`config.mk`:
```
export PLATFORM = ihp-sg13g2
export DESIGN_NAME = servo_sweep_ctrl
export DESIGN_NICKNAME = d
export VERILOG_FILES = /design/src/rtl/servo_pkg.sv /design/src/rtl/servo_pwm_gen.sv /design/src/rtl/servo_sweep_ctrl.sv
export SDC_FILE = /design/constraint.sdc
export NUM_CORES = 1
export LEC_CHECK = 0
export ABC_CLOCK_PERIOD_IN_PS = 5170
export BUFFER_PORTS_ARGS = -buffer_cell sg13g2_buf_4
export CORE_MARGIN = 30
export CORE_UTILIZATION = 45
export DETAILED_ROUTE_END_ITERATION = 12
export PLACE_DENSITY = 0.7
export SETUP_SLACK_MARGIN = 0.15
export SLEW_MARGIN = 5
export SYNTH_ARGS = -nofsm -noshare
export SYNTH_HDL_FRONTEND = slang
export SYNTH_HIERARCHICAL = 1
export SYNTH_SLANG_ARGS = --single-unit
```
`constraint.sdc`:
```
create_clock -name clk -period 5.17 [get_ports clk]
set_input_delay 0.517 -clock clk [delete_from_list [all_inputs] [get_ports clk]]
set_output_delay 0.517 -clock clk [all_outputs]
set_load 0.01 [all_outputs]
```
`src/rtl/servo_pkg.sv`:
```
// Shared types and constants for the servo sweep controller: FSM states,
// Avalon register map and default timing for a 50 MHz clock.
package servo_pkg;

  typedef enum logic [1:0] {
    SWEEP_UP   = 2'd0,
    INT_MAX    = 2'd1,
    SWEEP_DOWN = 2'd2,
    INT_MIN    = 2'd3
  } sweep_state_t;

  localparam logic [1:0] ADDR_MIN  = 2'd0;
  localparam logic [1:0] ADDR_MAX  = 2'd1;
  localparam logic [1:0] ADDR_CTRL = 2'd2;
  localparam logic [1:0] ADDR_ACK  = 2'd3;

  localparam int DEF_PERIOD_CYC = 1_000_000;
  localparam int DEF_STEP_CYC   = 500;
  localparam int DEF_MIN_RST    = 50_000;
  localparam int DEF_MAX_RST    = 100_000;
  localparam int DEF_W          = 20;

endpackage

```
`src/rtl/servo_pwm_gen.sv`:
```
// Fixed-period PWM generator: free-running period counter, width compare
// and a one-cycle pulse on the last cycle of each period.
module servo_pwm_gen
  import servo_pkg::*;
#(
  parameter int PERIOD_CYC = DEF_PERIOD_CYC,
  parameter int W          = DEF_W
) (
  input  logic         clk,
  input  logic         reset_n,
  input  logic         enable,
  input  logic [W-1:0] cur_width,
  output logic         pwm_out,
  output logic         period_end
);

  localparam logic [W-1:0] LAST_CNT = W'(PERIOD_CYC - 1);

  logic [W-1:0] cnt;

  // NOTE: sequential state uses non-blocking assignments so every flop
  // samples pre-edge values regardless of process ordering.
  always_ff @(posedge clk or negedge reset_n) begin
    if (!reset_n)             cnt <= '0;
    else if (!enable)         cnt <= '0;
    else if (cnt == LAST_CNT) cnt <= '0;
    else                      cnt <= cnt + 1'b1;
  end

  // Gating with enable also drops the pulse the moment reset clears enable.
  assign pwm_out    = enable && (cnt < cur_width);
  assign period_end = enable && (cnt == LAST_CNT);

endmodule

```
`src/rtl/servo_sweep_ctrl.sv`:
```
// Avalon-MM servo sweep controller: limit/control registers, sweep FSM with
// interrupt handshake at each end, and the PWM generator instance.
module servo_sweep_ctrl
  import servo_pkg::*;
#(
  parameter int PERIOD_CYC = DEF_PERIOD_CYC,
  parameter int STEP_CYC   = DEF_STEP_CYC,
  parameter int MIN_RST    = DEF_MIN_RST,
  parameter int MAX_RST    = DEF_MAX_RST,
  parameter int W          = DEF_W
) (
  input  logic        clk,
  input  logic        reset_n,
  input  logic [1:0]  address,
  input  logic        write,
  input  logic [31:0] writedata,
  input  logic        read,
  output logic [31:0] readdata,
  output logic        pwm_out,
  output logic        irq
);

  localparam logic [W:0] STEP_X = (W+1)'(STEP_CYC);

  sweep_state_t state, state_nxt;
  logic [W-1:0] min_w, max_w, cur_width, cur_nxt;
  logic         enable, ack_pending, period_end;
  logic         enter_int, ack_consume, in_int;
  logic [W:0]   min_x, max_x, cur_x, up_sum, up_nxt, dn_diff, dn_nxt;
  logic         unused_wdata;

  wire wr_min  = write && (address == ADDR_MIN);
  wire wr_max  = write && (address == ADDR_MAX);
  wire wr_ctrl = write && (address == ADDR_CTRL);
  wire wr_ack  = write && (address == ADDR_ACK);

  assign unused_wdata = ^writedata[31:W];

  servo_pwm_gen #(.PERIOD_CYC(PERIOD_CYC), .W(W)) u_pwm (
    .clk       (clk),
    .reset_n   (reset_n),
    .enable    (enable),
    .cur_width (cur_width),
    .pwm_out   (pwm_out),
    .period_end(period_end)
  );

  always_ff @(posedge clk or negedge reset_n) begin
    if (!reset_n) state <= SWEEP_UP;
    else          state <= state_nxt;
  end

  // One extra bit keeps cur+STEP from wrapping; the subtract saturates at 0.
  assign min_x   = {1'b0, min_w};
  assign max_x   = {1'b0, max_w};
  assign cur_x   = {1'b0, cur_width};
  assign up_sum  = cur_x + STEP_X;
  assign up_nxt  = (up_sum > max_x) ? max_x : up_sum;
  assign dn_diff = (cur_x > STEP_X) ? (cur_x - STEP_X) : '0;
  assign dn_nxt  = (dn_diff < min_x) ? min_x : dn_diff;

  // NOTE: every output of this block gets a default first so no path
  // through the case can infer a latch.
  always_comb begin
    state_nxt   = state;
    cur_nxt     = cur_width;
    enter_int   = 1'b0;
    ack_consume = 1'b0;
    if (period_end) begin
      unique case (state)
        SWEEP_UP: begin
          if (up_nxt >= max_x) begin
            cur_nxt   = max_w;
            state_nxt = INT_MAX;
            enter_int = 1'b1;
          end else if (up_nxt < min_x) begin
            cur_nxt = min_w;
          end else begin
            cur_nxt = up_nxt[W-1:0];
          end
        end
        SWEEP_DOWN: begin
          if (dn_nxt <= min_x) begin
            cur_nxt   = min_w;
            state_nxt = INT_MIN;
            enter_int = 1'b1;
          end else if (dn_nxt > max_x) begin
            cur_nxt = max_w;
          end else begin
            cur_nxt = dn_nxt[W-1:0];
          end
        end
        INT_MAX: if (ack_pending) begin
          state_nxt   = SWEEP_DOWN;
          ack_consume = 1'b1;
        end
        INT_MIN: if (ack_pending) begin
          state_nxt   = SWEEP_UP;
          ack_consume = 1'b1;
        end
        default: state_nxt = SWEEP_UP;
      endcase
    end
  end

  always_comb begin
    in_int = (state == INT_MAX) || (state == INT_MIN);
  end

  always_ff @(posedge clk or negedge reset_n) begin
    if (!reset_n) begin
      cur_width   <= W'(MIN_RST);
      min_w       <= W'(MIN_RST);
      max_w       <= W'(MAX_RST);
      enable      <= 1'b0;
      ack_pending <= 1'b0;
      irq         <= 1'b0;
      readdata    <= '0;
    end else begin
      cur_width <= cur_nxt;
      if (wr_min)  min_w  <= writedata[W-1:0];
      if (wr_max)  max_w  <= writedata[W-1:0];
      if (wr_ctrl) enable <= writedata[0];

      // Acks outside an INT state are dropped so they cannot cause an early reversal.
      if (enter_int)             irq <= 1'b1;
      else if (wr_ack && in_int) irq <= 1'b0;

      if (ack_consume)           ack_pending <= 1'b0;
      else if (wr_ack && in_int) ack_pending <= 1'b1;

      if (read) begin
        unique case (address)
          ADDR_MIN:  readdata <= 32'(min_w);
          ADDR_MAX:  readdata <= 32'(max_w);
          ADDR_CTRL: readdata <= 32'({state, cur_width});
          default:   readdata <= '0;
        endcase
      end
    end
  end

endmodule

```
`ihp-sg13g2_excerpts/config.mk`:
```
# From ihp-sg13g2/config.mk (excerpt)
# The design's config.mk overrides what is set with ?=.
export DONT_USE_CELLS += \
sg13g2_lgcp_1 \
sg13g2_sighold \
sg13g2_slgcp_1 \
sg13g2_dfrbp_2
export MIN_ROUTING_LAYER    ?= Metal2
export MAX_ROUTING_LAYER    ?= Metal5
```
`ihp-sg13g2_excerpts/tech.lef`:
```
# From ihp-sg13g2/lef/sg13g2_tech.lef (excerpt)
LAYER Metal1
  TYPE ROUTING ;
  DIRECTION HORIZONTAL ;
  PITCH 0.42 ;
  WIDTH 0.16 ;
END Metal1
LAYER Metal2
  TYPE ROUTING ;
  DIRECTION VERTICAL ;
  PITCH 0.48 ;
  WIDTH 0.20 ;
END Metal2
LAYER Metal3
  TYPE ROUTING ;
  DIRECTION HORIZONTAL ;
  PITCH 0.42 ;
  WIDTH 0.20 ;
END Metal3
LAYER Metal4
  TYPE ROUTING ;
  DIRECTION VERTICAL ;
  PITCH 0.48 ;
  WIDTH 0.20 ;
END Metal4
LAYER Metal5
  TYPE ROUTING ;
  DIRECTION HORIZONTAL ;
  PITCH 0.42 ;
  WIDTH 0.20 ;
END Metal5
# From ihp-sg13g2/lef/sg13g2_stdcell.lef (excerpt)
SITE CoreSite
  CLASS CORE ;
  SIZE 0.48 BY 3.78 ;
END CoreSite
```
`ihp-sg13g2_excerpts/setRC.tcl`:
```
# From ihp-sg13g2/setRC.tcl (excerpt)
# Resistance in kohm and capacitance in pF, per um of wire. Final timing uses extracted values instead.
set_layer_rc -layer Metal2 -resistance 2.53519E-03 -capacitance 1.69121E-04
set_layer_rc -layer Metal3 -resistance 1.54329E-03 -capacitance 1.82832E-04
set_layer_rc -layer Metal4 -resistance 6.31424E-04 -capacitance 1.66454E-04
set_layer_rc -layer Metal5 -resistance 6.84051E-04 -capacitance 8.57431E-05
set_wire_rc -signal -resistance 2.07259E-03 -capacitance 1.73072E-04
set_wire_rc -clock -resistance 2.48603E-03 -capacitance 1.44812E-04
```
`ihp-sg13g2_excerpts/cells.lib`:
```
/* An excerpt, not the whole library; the values are those that the flow read. Cells: for some kinds
   of gate, the type with the most instances after synthesis of the first run. Some cells of the
   worst setup path after synthesis of the first run are included. Some of that path's arcs have
   their delay table, in full. Where several tables fit an arc's edges, the slowest sets its delay;
   tables that set no delay on this path are left out. Everything else is left out. */
/* ihp-sg13g2/lib/sg13g2_stdcell_typ_1p20V_25C.lib */
library (sg13g2_stdcell_typ_1p20V_25C) {
  delay_model : table_lookup;
  capacitive_load_unit (1,pf);
  leakage_power_unit : "1pW";
  time_unit : "1ns";
  voltage_unit : "1V";
  nom_temperature : 25;
  nom_voltage : 1.2;
  operating_conditions (sg13g2_stdcell_typ_1p20V_25C) {
    process : 1;
    temperature : 25;
    voltage : 1.2;
  }
  lu_table_template (TIMING_DELAY_7x7ds1) {
    variable_1 : input_net_transition;
    variable_2 : total_output_net_capacitance;
  }
  cell (sg13g2_a221oi_1) {
    area : 14.5152;
    pin (Y) {
      direction : "output";
      function : "!((A1*A2)+(B1*B2)+C1)";
      timing () {
        related_pin : "A2";
        timing_sense : negative_unate;
        timing_type : combinational;
        when : "(A1 * B1 * !B2 * !C1)";
        cell_rise (TIMING_DELAY_7x7ds1) {
          index_1 ("0.0186, 0.0966, 0.174, 0.3294, 0.6408, 1.263, 2.5074");
          index_2 ("0.001, 0.0234, 0.039, 0.0648, 0.108, 0.18, 0.3");
          values ( \
            "0.118621, 0.318279, 0.455509, 0.682144, 1.06126, 1.69295, 2.74547", \
            "0.148888, 0.349803, 0.48724, 0.714417, 1.09371, 1.72585, 2.77782", \
            "0.16945, 0.373222, 0.510878, 0.738071, 1.11769, 1.74922, 2.80309", \
            "0.200227, 0.415539, 0.554807, 0.782205, 1.16219, 1.79458, 2.84683", \
            "0.241427, 0.486626, 0.633852, 0.867223, 1.24912, 1.88153, 2.93511", \
            "0.2868, 0.592015, 0.759565, 1.01333, 1.41199, 2.05194, 3.10514", \
            "0.339234, 0.742133, 0.949066, 1.24206, 1.68704, 2.36914, 3.44898" \
          );
        }
      }
    }
    pin (A1) {
      direction : "input";
      capacitance : 0.00296655;
    }
    pin (A2) {
      direction : "input";
      capacitance : 0.00300247;
    }
    pin (B1) {
      direction : "input";
      capacitance : 0.00292453;
    }
    pin (B2) {
      direction : "input";
      capacitance : 0.00302059;
    }
    pin (C1) {
      direction : "input";
      capacitance : 0.0028559;
    }
  }
  cell (sg13g2_buf_4) {
    area : 14.5152;
    pin (X) {
      direction : "output";
      function : "A";
      timing () {
        related_pin : "A";
        timing_sense : positive_unate;
        timing_type : combinational;
        cell_fall (TIMING_DELAY_7x7ds1) {
          index_1 ("0.0186, 0.0966, 0.174, 0.3294, 0.6408, 1.263, 2.5074");
          index_2 ("0.001, 0.0936, 0.156, 0.2592, 0.432, 0.72, 1.2");
          values ( \
            "0.0624446, 0.126646, 0.162059, 0.219971, 0.3164, 0.47678, 0.744084", \
            "0.0998451, 0.165055, 0.200625, 0.258456, 0.354944, 0.515315, 0.782426", \
            "0.124525, 0.191821, 0.227359, 0.285247, 0.381483, 0.541902, 0.809068", \
            "0.159644, 0.231784, 0.267445, 0.325087, 0.421314, 0.581694, 0.848629", \
            "0.206049, 0.287523, 0.324136, 0.381138, 0.476863, 0.636349, 0.903047", \
            "0.260422, 0.356317, 0.393672, 0.451581, 0.546171, 0.704788, 0.970741", \
            "0.316414, 0.433542, 0.476436, 0.536923, 0.632485, 0.792146, 1.05667" \
          );
        }
      }
    }
    pin (A) {
      direction : "input";
      capacitance : 0.00370215;
    }
  }
  cell (sg13g2_dfrbpq_1) {
    area : 48.9888;
    cell_leakage_power : 510.516;
    pin (Q) {
      direction : "output";
      function : "IQ";
    }
    pin (CLK) {
      direction : "input";
      capacitance : 0.00276968;
    }
    pin (D) {
      direction : "input";
      capacitance : 0.00141962;
    }
    pin (RESET_B) {
      direction : "input";
      capacitance : 0.00508666;
    }
    ff (IQ,IQN) {
      clear : "RESET_B'";
      clocked_on : "CLK";
      next_state : "D";
    }
  }
  cell (sg13g2_nand2_1) {
    area : 7.2576;
    cell_leakage_power : 81.2456;
    pin (Y) {
      direction : "output";
      function : "!(A*B)";
    }
    pin (A) {
      direction : "input";
      capacitance : 0.00288593;
    }
    pin (B) {
      direction : "input";
      capacitance : 0.00297812;
    }
  }
  cell (sg13g2_nand2_2) {
    area : 10.8864;
    pin (Y) {
      direction : "output";
      function : "!(A*B)";
      timing () {
        related_pin : "A";
        timing_sense : negative_unate;
        timing_type : combinational;
        cell_fall (TIMING_DELAY_7x7ds1) {
          index_1 ("0.0186, 0.0966, 0.174, 0.3294, 0.6408, 1.263, 2.5074");
          index_2 ("0.001, 0.0468, 0.078, 0.1296, 0.216, 0.36, 0.6");
          values ( \
            "0.027759, 0.128487, 0.194985, 0.3049, 0.488909, 0.795165, 1.30555", \
            "0.0486642, 0.169885, 0.237191, 0.347275, 0.531201, 0.837848, 1.34838", \
            "0.0604594, 0.205843, 0.277278, 0.388975, 0.572965, 0.879277, 1.39052", \
            "0.0763355, 0.262417, 0.345925, 0.467489, 0.655471, 0.962134, 1.4726", \
            "0.099341, 0.346731, 0.452737, 0.598365, 0.809961, 1.12933, 1.64114", \
            "0.131764, 0.467953, 0.607116, 0.796369, 1.05556, 1.42464, 1.97195", \
            "0.178595, 0.631576, 0.82412, 1.07624, 1.41814, 1.88283, 2.53313" \
          );
        }
      }
    }
    pin (A) {
      direction : "input";
      capacitance : 0.00559162;
    }
    pin (B) {
      direction : "input";
      capacitance : 0.00571313;
    }
  }
  cell (sg13g2_nor2_1) {
    area : 7.2576;
    cell_leakage_power : 82.9235;
    pin (Y) {
      direction : "output";
      function : "!(A+B)";
    }
    pin (A) {
      direction : "input";
      capacitance : 0.00304068;
    }
    pin (B) {
      direction : "input";
      capacitance : 0.00291906;
    }
  }
  cell (sg13g2_o21ai_1) {
    area : 9.072;
    cell_leakage_power : 126.64;
    pin (Y) {
      direction : "output";
      function : "!((A1+A2)*B1)";
    }
    pin (A1) {
      direction : "input";
      capacitance : 0.00337155;
    }
    pin (A2) {
      direction : "input";
      capacitance : 0.0033406;
    }
    pin (B1) {
      direction : "input";
      capacitance : 0.00320963;
    }
  }
}
```
* The excerpt's cells in the synthesized netlist of the first run
Instances and area:
- nand2_1 | count 152, area of all instances 1103.2 um^2
- nor2_1 | count 152, area of all instances 1103.2 um^2
- o21ai_1 | count 147, area of all instances 1333.6 um^2
- dfrbpq_1 | count 107, area of all instances 5241.8 um^2
- a221oi_1 | count 54, area of all instances 783.8 um^2
- buf_4 | count 19, area of all instances 275.8 um^2
- nand2_2 | count 6, area of all instances 65.3 um^2
- other types (35) | count 917, area of all instances 9766.1 um^2
- all cells | count 1554, area of all instances 19672.7 um^2

* Cell delays on the worst setup path before layout of the first run
No wires, ideal clock.
Launch: path kind flip-flop to flip-flop, launch clock arrival 0.0000 ns
Arc by arc:
- dfrbpq_1 | timing arc CLK -> Q, edge in and out rise -> fall, slew at the input 0.0000 ns, load 0.0143 pF, arc delay 0.1779 ns
- buf_8 | timing arc A -> X, edge in and out fall -> fall, slew at the input 0.0527 ns, load 0.0300 pF, arc delay 0.0896 ns
- or2_1 | timing arc A -> X, edge in and out fall -> fall, slew at the input 0.0279 ns, load 0.0026 pF, arc delay 0.1008 ns
- buf_2 | timing arc A -> X, edge in and out fall -> fall, slew at the input 0.0276 ns, load 0.0112 pF, arc delay 0.0789 ns
- and4_1 | timing arc B -> X, edge in and out fall -> fall, slew at the input 0.0307 ns, load 0.0036 pF, arc delay 0.0814 ns
- buf_4 | timing arc A -> X, edge in and out fall -> fall, slew at the input 0.0261 ns, load 0.0177 pF, arc delay 0.0776 ns
- o21ai_1 | timing arc A1 -> Y, edge in and out fall -> rise, slew at the input 0.0288 ns, load 0.0088 pF, arc delay 0.1253 ns
- nand2_2 | timing arc A -> Y, edge in and out rise -> fall, slew at the input 0.1286 ns, load 0.0195 pF, arc delay 0.1066 ns
- xnor2_1 | timing arc B -> Y, edge in and out fall -> fall, slew at the input 0.0855 ns, load 0.0026 pF, arc delay 0.1060 ns
- or4_1 | timing arc A -> X, edge in and out fall -> fall, slew at the input 0.0431 ns, load 0.0087 pF, arc delay 0.2244 ns
- nor4_2 | timing arc A -> Y, edge in and out fall -> rise, slew at the input 0.0602 ns, load 0.0208 pF, arc delay 0.2437 ns
- nand3_1 | timing arc C -> Y, edge in and out rise -> fall, slew at the input 0.2350 ns, load 0.0036 pF, arc delay 0.1271 ns
- buf_4 | timing arc A -> X, edge in and out fall -> fall, slew at the input 0.0795 ns, load 0.0321 pF, arc delay 0.1135 ns
- nand2_2 | timing arc A -> Y, edge in and out fall -> rise, slew at the input 0.0407 ns, load 0.0138 pF, arc delay 0.0461 ns
- buf_8 | timing arc A -> X, edge in and out rise -> rise, slew at the input 0.0486 ns, load 0.0482 pF, arc delay 0.0890 ns
- mux2_2 | timing arc S -> X, edge in and out rise -> fall, slew at the input 0.0384 ns, load 0.0146 pF, arc delay 0.1918 ns
- o21ai_1 | timing arc A1 -> Y, edge in and out fall -> rise, slew at the input 0.0543 ns, load 0.0029 pF, arc delay 0.0936 ns
- nand2_1 | timing arc A -> Y, edge in and out rise -> fall, slew at the input 0.0697 ns, load 0.0061 pF, arc delay 0.0694 ns
- a221oi_1 | timing arc A1 -> Y, edge in and out fall -> rise, slew at the input 0.0554 ns, load 0.0031 pF, arc delay 0.1389 ns
- a221oi_1 | timing arc B2 -> Y, edge in and out rise -> fall, slew at the input 0.1096 ns, load 0.0026 pF, arc delay 0.0908 ns
- buf_2 | timing arc A -> X, edge in and out fall -> fall, slew at the input 0.0845 ns, load 0.0171 pF, arc delay 0.1137 ns
- buf_8 | timing arc A -> X, edge in and out fall -> fall, slew at the input 0.0408 ns, load 0.0295 pF, arc delay 0.0837 ns
- a221oi_1 | timing arc A2 -> Y, edge in and out fall -> rise, slew at the input 0.0273 ns, load 0.0033 pF, arc delay 0.1425 ns
- o21ai_1 | timing arc B1 -> Y, edge in and out rise -> fall, slew at the input 0.1117 ns, load 0.0029 pF, arc delay 0.0635 ns
- a22oi_1 | timing arc B1 -> Y, edge in and out fall -> rise, slew at the input 0.0464 ns, load 0.0014 pF, arc delay 0.0704 ns
End of the path: data arrival time 2.8460 ns, data required time 5.0415 ns, setup slack 2.1956 ns

==> reports/metrics.yaml, run 1 <==
outcome: "complete, but fails checks"
violations: "fanout limit"
slew_viol_final: 0
grtUsageTotal_pct: 8.97
drive_above_1_share_pct: 6.49
path_max_fanout: 8
num_io_pins: 72
hold_viol: 0
p_per_area_mw_per_mm2: 130
ys_types: 42
clock_latency_ns: 0.31
antenna_found_initial: 0
synth_top_area_share_pct: 26.6
yosysSeqAreaShare_pct: 26.6
synth_area_per_cell_um2: 12.7
ys_warn_count: 4
pre_cts_ws_ns: 0.705
holdPathStages: 2
drt_wl_total_um: 50100
grt_first_pass_wirelength_um: 76600
numCtsBuffers: 17
yosys-top-cells-count: "nand2_1 (152), nor2_1 (152), o21ai_1 (147)"
crit_path_start_kind: "flop"
rows: 55
seqPwrFrac_pct: 47.9
core_mm2: 0.0434
critical_path.slowest_cell: "a221oi_1"
p_sw_share_pct: 27.2
worst_slack_ns: 0.531
portBuffers: 49
clk_path_buf_depth: 2
worstHoldPathType: "flop to flop"
die_w_um: 269
finClkSkew_ns: 0.0123
cap_violations: 0
setup_viol: 0
fin_tns_setup_ns: 0
post-synth-top-area-cell: "dfrbpq_1"
grt.busiest_layer: "Metal2"
grt_util_metal4_pct: 0.457
cts_tree: "done"
place.gp.congestion: 0.598
synth_seq_cells: 107
htree_levels: 4
p_int_mw: 1.95
metal3_usage_pct: 15.6
cts_resized: 0
worstReg2RegStart: "cur_width[2]"
vias: 11600
initial_core_util_pct: 45.3
final_nets: 1653
cp.required_ns: 5.36
firstDrtPassIters: 5
path_buf_inv: 6
hold_buffers: 0
timing_worst_setup_path_type: "flop to flop"
placed_area_mm2: 0.0199
min_period_over_period_pct: 89.7
final_area_mm2: 0.0206
whs_endpoint: "readdata[20]"
slew_headroom_pct: 80.4
rsz0062_at_grt: "false"
dieArea_mm2: 0.0724
hold_start: "readdata[20]"
post-cts-setup-buffer-count: 0
synth_cells: 1554
ys.flop_type: "dfrbpq_1"
wire_per_inst_um: 30.9
period_needed_ns: 4.64
die_h_um: 269
clockRootBuffer: "buf_8"
fmax_mhz: 216
reg2reg_to: "cur_width[14]"
grt_max_degree: 17
cp_common_cell: "buf_1"
diodes: 0
first_global_vias: 11100
arrival_ns: 4.83
detail-route-antenna-nets: 0
reg2reg_depth: 23
yosys-top-cells-area: "dfrbpq_1 (27%), o21ai_1 (6.8%), nand2_1 (5.6%)"
clk_pin_slew_ns: 0.03
cts_sinks: 107
via_per_inst: 7.17
power_switching_mw: 0.732
area_growth_pct: 4.89
fanout_violations: 1
n_fill_cell: 2693
worstMarginPinSlew_ns: 0.491
vdd_drop_max_mv: 14.5
gr-usage-metal2_pct: 20.2
cp-end-kind: "flop"
hpwl_um: 41000
crit_family: "simple AND/OR/NAND/NOR gates"
total_power_mw: 2.69
leakagePower_nw: 1500
reg2reg_slack_ns: 0.53
num_tap_cells: 0
p_clk_share_pct: 27.0
p_comb_share_pct: 25.1
synth_area_mm2: 0.0197
grt-ovfl-total: 0
drcViolationCount: 0
cpPeakStageDelay_ns: 0.38
path_cells: "buf_2 > buf_1 > nor2_1 > nor4_1 > nand4_1 > nor4_1 > and4_1 > and4_1 > a21oi_1 > o21ai_1 > buf_2 > buf_1 > buf_1 > and4_1 > a221oi_1 > o21ai_1 > nand3b_1 > a221oi_1 > nor2_2 > buf_1 > mux2_1 > a221oi_1 > a21o_1"
first_iter_violations: 1029
cell families after synthesis:
family | Yosys count | share of synthesized area [%]
flops | 107 | 26.6
simple gates | 662 | 30.0
other cells | 1 | 0.0369
xor+xnor | 69 | 5.09
buf+inv | 234 | 10.4
compound gates | 426 | 22.8
mux | 55 | 5.09
worst max-delay path by stage:
stage | from | end | slack, ns | cells past startpoint
after detailed placement | cur_width[2] | cur_width[14] | 0.71 | 23
after floorplan | cur_width[2] | cur_width[4] | 2.20 | 24
after global routing | cur_width[10] | cur_width[14] | 0.15 | 23
after CTS | cur_width[2] | cur_width[14] | 0.68 | 23
after global placement | cur_width[15] | cur_width[0] | 0.80 | 21
final | cur_width[2] | cur_width[14] | 0.53 | 23
power groups by stage:
stage               Sequential [mW]  Clock [mW]  Combinational, mW
floorplan                      1.24           0              0.531
global placement               1.29           0              0.649
detailed placement             1.29           0              0.660
CTS                            1.28       0.737              0.663
global route                   1.29       0.770              0.738
finish                         1.29       0.726              0.675
metal layers:
metal   up-vias  routed length [um]
Metal2     5292               21400
Metal1     5624                   -
Metal4       42                4220
Metal3      650               24100
Metal5        -                 325
cells in the final DEF, fill, tap and decap left out, types with 4 or more instances in the layout:
| master | n |
|---|---|
| a21o_1 | 50 |
| a21oi_1 | 103 |
| a221oi_1 | 54 |
| a22oi_1 | 69 |
| and2_1 | 37 |
| and3_1 | 13 |
| and4_1 | 12 |
| buf_1 | 138 |
| buf_16 | 16 |
| buf_2 | 4 |
| buf_4 | 49 |
| dfrbpq_1 | 107 |
| inv_1 | 80 |
| mux2_1 | 53 |
| nand2_1 | 152 |
| nand2_2 | 6 |
| nand2b_1 | 33 |
| nand3_1 | 52 |
| nand3b_1 | 11 |
| nand4_1 | 39 |
| nor2_1 | 152 |
| nor2_2 | 9 |
| nor2b_1 | 41 |
| nor3_1 | 40 |
| nor4_1 | 19 |
| nor4_2 | 6 |
| o21ai_1 | 147 |
| or2_1 | 24 |
| or4_1 | 5 |
| tielo | 10 |
| xnor2_1 | 50 |
| xor2_1 | 19 |
stage by stage:
| step | hold slack (ns) | util, % | cells |
|---|---|---|---|
| 2_1_floorplan | 0.284 | - | 1563 |
| 3_3_place_gp | 0.285 | 45.8 | 1596 |
| 3_5_place_dp | 0.291 | 45.8 | 1596 |
| 4_1_cts | 0.300 | 47.5 | 1618 |
| 5_1_grt | 0.319 | 47.5 | 1618 |
| 6_report | 0.297 | 47.5 | 1618 |
flip-flops by register name, summed over array words and instances, names as in the netlist:
| signal | flops |
|---|---|
| cur_width | 20 |
| enable | 1 |
| readdata | 22 |
| min_w | 20 |
| irq | 1 |
| u_pwm/cnt | 20 |
| max_w | 20 |
| state | 2 |
| ack_pending | 1 |
tightest hold or removal path: cells and delay by family (launching register included):
family,cells,cell delay (ns)
buf+inv,1,0.04
compound gates,1,0.05
flops,1,0.18
layout make-up:
| cell class | instances | area [um2] | share of cell area, % |
|---|---|---|---|
| clock buffer | 17 | 749 | 3.63 |
| clock inverter | 5 | 27.2 | 0.132 |
| inverter | 76 | 415 | 2.01 |
| multi-input combinational | 1212 | 12400 | 60.0 |
| sequential | 107 | 5240 | 25.4 |
| tie | 10 | 72.6 | 0.352 |
| timing repair buffer | 191 | 1750 | 8.48 |
Note: power is estimated with default switching activity, not from simulation.
==> inputs of run 2 (changes only) <==
- CORE_MARGIN: 30 -> 18
==> run 2 against run 1 <==
Against the previous run: the run still ends with fanout limit unresolved; highest routed layer unchanged; non-clock buffer count up 4; final cell count increased by 0.25%; combinational power is essentially flat; count of clock-buffer cells in the layout unchanged; cell area rose by 0.11%; sequential cell count is the same.
==> reports/metrics.yaml, run 2 (synthesis gave the netlist of run 1 again) <==
outcome: "complete, but fails checks"  # unchanged
violations: "fanout limit"  # unchanged
first_iter_violations: 1018  # was 1029
hold_viol: 0  # unchanged
detail-route-antenna-nets: 0  # unchanged
leakagePower_nw: 1500  # about the same
final_nets: 1657  # was 1653
cts_resized: 0  # unchanged
clock_latency_ns: 0.31  # about the same
pre_cts_ws_ns: 0.699  # was 0.705 ns
p_per_area_mw_per_mm2: 130  # about the same
crit_path_start_kind: "flop"  # unchanged
period_needed_ns: 4.63  # was 4.64 ns
vdd_drop_max_mv: 3.60  # was 14.5 mV
die_h_um: 245  # was 269 um
cts_tree: "done"  # unchanged
worstHoldPathType: "flop to flop"  # unchanged
path_max_fanout: 8  # unchanged
clk_path_buf_depth: 2  # unchanged
cp-end-kind: "flop"  # unchanged
mostFrequentLayoutCells: "nor2_1 (152), nand2_1 (152), o21ai_1 (147)"  # unchanged
slew_headroom_pct: 80.3  # was 80.4%
fmax_mhz: 216  # about the same
grtUsageTotal_pct: 10.8  # was 8.97%
rsz0062_at_grt: "false"  # unchanged
first_global_vias: 11300  # was 11100
via_per_inst: 7.18  # was 7.17
diodes: 0  # unchanged
drt_wl_total_um: 49400  # was 50100 um
die_w_um: 245  # was 269 um
drive_above_1_share_pct: 6.29  # was 6.49%
post-cts-setup-buffer-count: 0  # unchanged
drcViolationCount: 0  # unchanged
min_period_over_period_pct: 89.5  # was 89.7%
cts_sinks: 107  # unchanged
cp.required_ns: 5.36  # about the same
initial_core_util_pct: 45.3  # unchanged
fin_tns_setup_ns: 0  # unchanged
worst_slack_ns: 0.544  # was 0.531 ns
grt-ovfl-total: 0  # unchanged
dieArea_mm2: 0.0601  # was 0.0724 mm2
rows: 55  # unchanged
place.gp.congestion: 0.629  # was 0.598
numCtsBuffers: 17  # unchanged
portBuffers: 49  # unchanged
grt_first_pass_wirelength_um: 76700  # was 76600 um
dpl.cell_count: 1600  # was 1596
arrival_ns: 4.81  # was 4.83 ns
instances_no_fill: 1622  # was 1618
grt_max_degree: 17  # unchanged
clockRootBuffer: "buf_8"  # unchanged
regMostFlops: "readdata"  # unchanged
hpwl_um: 40200  # was 41000 um
largest_register_ffs: 22  # unchanged
total_power_mw: 2.69  # about the same
firstDrtPassIters: 5  # unchanged
antenna_found_initial: 0  # unchanged
cap_violations: 0  # unchanged
worstMarginPinSlew_ns: 0.494  # was 0.491 ns
core_mm2: 0.0434  # unchanged
hold_buffers: 0  # unchanged
vias: 11700  # was 11600
fin_util_pct: 47.6  # was 47.5%
fanout_violations: 1  # unchanged
setup_viol: 0  # unchanged
htree_levels: 4  # unchanged
num_io_pins: 72  # unchanged
slew_viol_final: 0  # unchanged
wire_per_inst_um: 30.4  # was 30.9 um
timing_worst_setup_path_type: "flop to flop"  # unchanged
num_tap_cells: 0  # unchanged
finClkSkew_ns: 0.00624  # was 0.0123 ns
area_growth_pct: 5.01  # was 4.89%
clk_pin_slew_ns: 0.03  # about the same
==> run 2: area by class of cell <==
cell class                      instances  area [um2]
Clock inverter                          5        27.2
Clock buffer                           17         749
Multi-Input combinational cell       1212       12400
Tie cell                               10        72.6
Sequential cell                       107        5240
Timing Repair Buffer                  195        1770
Inverter                               76         415
Fill cell                            2695       22700
==> run 2: report_power, final <==
group | switching, mW | internal [mW] | total, mW
clock | 0.260 | 0.467 | 0.728
sequential | 0.0735 | 1.21 | 1.28
combinational | 0.397 | 0.280 | 0.677
total | 0.731 | 1.96 | 2.69
==> run 2: per-stage QoR <==
| stage | instance area, um2 | hold slack [ns] |
|---|---|---|
| final | 20700 | 0.293 |
| after global routing | 20700 | 0.318 |
| after CTS | 20700 | 0.299 |
| after detailed placement | 19900 | 0.290 |
| after global placement | 19900 | 0.284 |
| after floorplan | 19700 | 0.284 |
==> run 2: worst paths after layout <==
check,from,to,slack [ns],cells after the start
max,cur_width[3],cur_width[14],0.54,22
min,readdata[20],readdata[20],0.29,2
max reg2reg,cur_width[3],cur_width[14],0.54,22
min reg2reg,readdata[20],readdata[20],0.29,2
max in group asynchronous,reset_n,readdata[17],3.76,5
min in group asynchronous,reset_n,min_w[3],0.41,1
==> run 2: worst max-delay path, cell delays in order, from the launching register on <==
cell and delay (ns):
dfrbpq_1 0.26, buf_1 0.19, and2_1 0.20, nor3_2 0.24, buf_1 0.22, nor4_1 0.09, nor3_1 0.23, nor3_1 0.08
nor4_1 0.19, a221oi_1 0.24, a221oi_1 0.44, buf_1 0.25, buf_1 0.20, a21o_1 0.15, nand4_1 0.19, a221oi_1 0.20
and2_1 0.13, a221oi_1 0.19, nor2_2 0.09, buf_1 0.24, mux2_1 0.22, a221oi_1 0.13, a21o_1 0.12
==> run 2: routing by layer <==
| metal | vias up | GRT usage, % | part of all wire (%) | routed length, um |
|---|---|---|---|---|
| Metal2 | 5387 | 24.4 | 43 | 21100 |
| Metal4 | 36 | 0.828 | 7.7 | 3810 |
| Metal1 | 5633 | - | - | - |
| Metal5 | - | 0.187 | 0.74 | 364 |
| Metal3 | 598 | 18.6 | 49 | 24100 |
==> inputs of run 3 (changes only) <==
- PLACE_DENSITY: 0.7 -> 0.67
==> run 3 against run 2 <==
Against the previous run: the run still ends with fanout limit unresolved; critical endpoint unchanged; critical path type unchanged; register-to-register slack improved by 0.03 ns; cell area decreased by 0.15%; final cell count decreased by 0.25%; utilization decreased by 0.071 points.
==> reports/metrics.yaml, run 3 (synthesis gave the netlist of run 1 again) <==
path_max_fanout: 8  # unchanged
fin_tns_setup_ns: 0  # unchanged
cap_violations: 0  # unchanged
p_comb_share_pct: 25.1  # was 25.2%
first_iter_violations: 943  # was 1018
leakagePower_nw: 1510  # was 1500 nW
clk_pin_slew_ns: 0.03  # about the same
vdd_drop_max_mv: 9.62  # was 3.60 mV
diodes: 0  # unchanged
period_needed_ns: 4.59  # was 4.63 ns
die_h_um: 245  # unchanged
final_nets: 1653  # was 1657
seqCellArea_mm2: 0.00524  # unchanged
die_w_um: 245  # unchanged
antenna_found_initial: 0  # unchanged
p_per_area_mw_per_mm2: 131  # was 130 mW/mm2
grt_max_degree: 17  # unchanged
finClkSkew_ns: 0.0119  # was 0.00624 ns
seqPwrFrac_pct: 47.5  # was 47.7%
violations: "fanout limit"  # unchanged
fmax_mhz: 218  # was 216 MHz
vias: 11600  # was 11700
numCtsBuffers: 17  # unchanged
drive_above_1_share_pct: 6.24  # was 6.29%
rsz0062_at_grt: "false"  # unchanged
dpl.cell_count: 1596  # was 1600
initial_core_util_pct: 45.3  # unchanged
slew_headroom_pct: 80.3  # about the same
num_io_pins: 72  # unchanged
timing.hold.ws_ns: 0.291  # was 0.293 ns
worstMarginPinSlew_ns: 0.495  # was 0.494 ns
instances_no_fill: 1618  # was 1622
cts_resized: 0  # unchanged
largest_register_ffs: 22  # unchanged
area_growth_pct: 4.85  # was 5.01%
grt-ovfl-total: 0  # unchanged
p_sw_share_pct: 27.6  # was 27.2%
outcome: "complete, but fails checks"  # unchanged
drcViolationCount: 0  # unchanged
p_clk_share_pct: 27.3  # was 27.1%
cp-end-kind: "flop"  # unchanged
dieArea_mm2: 0.0601  # unchanged
clock_latency_ns: 0.31  # about the same
post-cts-setup-buffer-count: 0  # unchanged
fanout_violations: 1  # unchanged
regMostFlops: "readdata"  # unchanged
cts_tree: "done"  # unchanged
timing_worst_setup_path_type: "flop to flop"  # unchanged
drt_wl_total_um: 49900  # was 49400 um
arrival_ns: 4.78  # was 4.81 ns
worstHoldPathType: "flop to flop"  # unchanged
first_global_vias: 11100  # was 11300
slew_viol_final: 0  # unchanged
grtUsageTotal_pct: 10.8  # about the same
num_tap_cells: 0  # unchanged
min_period_over_period_pct: 88.9  # was 89.5%
power_switching_mw: 0.746  # was 0.731 mW
grt_first_pass_wirelength_um: 76000  # was 76700 um
core_mm2: 0.0434  # unchanged
via_per_inst: 7.20  # was 7.18
setup_viol: 0  # unchanged
firstDrtPassIters: 5  # unchanged
hold_buffers: 0  # unchanged
hpwl_um: 40600  # was 40200 um
multi_input_area_mm2: 0.0124  # unchanged
clockRootBuffer: "buf_8"  # unchanged
cts_sinks: 107  # unchanged
p_int_mw: 1.96  # about the same
place.gp.congestion: 0.586  # was 0.629
fin_util_pct: 47.5  # was 47.6%
crit_path_start_kind: "flop"  # unchanged
htree_levels: 4  # unchanged
clk_path_buf_depth: 2  # unchanged
hold_viol: 0  # unchanged
wire_per_inst_um: 30.8  # was 30.4 um
rows: 55  # unchanged
cp.required_ns: 5.36  # about the same
mostFrequentLayoutCells: "nor2_1 (152), nand2_1 (152), o21ai_1 (147)"  # unchanged
n_fill_cell: 2687  # was 2695
detail-route-antenna-nets: 0  # unchanged
portBuffers: 49  # unchanged
run 3: changes by cell type in the layout (fill, tap and decap cells not counted), sizes merged:
cell / change
buf: -4
run 3: power by group through the flow:
| stage | Combinational, mW | Clock, mW | Sequential, mW |
|---|---|---|---|
| global placement | 0.653 | 0 | 1.29 |
| global route | 0.743 | 0.778 | 1.29 |
| floorplan | 0.531 | 0 | 1.24 |
| detailed placement | 0.665 | 0 | 1.29 |
| CTS | 0.668 | 0.747 | 1.28 |
| finish | 0.679 | 0.739 | 1.28 |
run 3: final timing paths:
check / from / to / slack (ns) / cells after the start
max: cur_width[2] / cur_width[14] / 0.58 / 22
min: readdata[20] / readdata[20] / 0.29 / 2
max reg2reg: cur_width[2] / cur_width[14] / 0.58 / 22
min reg2reg: readdata[20] / readdata[20] / 0.29 / 2
max in group asynchronous: reset_n / u_pwm/cnt[14] / 3.61 / 6
min in group asynchronous: reset_n / min_w[1] / 0.43 / 1
run 3: through the flow:
step           instance area [um2]  worst slack [ns]  total power, mW
2_1_floorplan                19700              2.20             1.77
3_5_place_dp                 19900             0.700             1.96
5_1_grt                      20600             0.259             2.81
6_report                     20600             0.575             2.70
3_3_place_gp                 19900             0.752             1.94
4_1_cts                      20600             0.665             2.70
run 3: area by class of cell:
cell class                 count  area share [%]
timing repair buffer         191            8.44
inverter                      76            2.01
sequential                   107            25.4
clock buffer                  17            3.63
clock inverter                 5           0.132
multi-input combinational   1212            60.0
tie                           10           0.352
run 3: worst max-delay path, cell delays in order, from the launching register on:
cell      delay [ns]
dfrbpq_1        0.25
buf_1           0.19
buf_1           0.22
nor2_1          0.14
nor4_1          0.19
nand4_1         0.19
nor4_1          0.28
and4_1          0.27
and4_1          0.22
a21oi_1         0.08
a221oi_1        0.43
buf_1           0.23
buf_1           0.18
and4_1          0.19
a221oi_1        0.04
o21ai_1         0.14
nand3b_1        0.11
a221oi_1        0.38
nor2_2          0.10
buf_1           0.20
mux2_1          0.18
a221oi_1        0.14
a21o_1          0.12
run 3: metal layers:
| metal | wire length, um | up-vias | global-route usage [%] |
|---|---|---|---|
| Metal5 | 272 | - | 0 |
| Metal4 | 3440 | 27 | 0.490 |
| Metal3 | 24000 | 536 | 18.7 |
| Metal2 | 22200 | 5443 | 24.5 |
| Metal1 | - | 5643 | - |
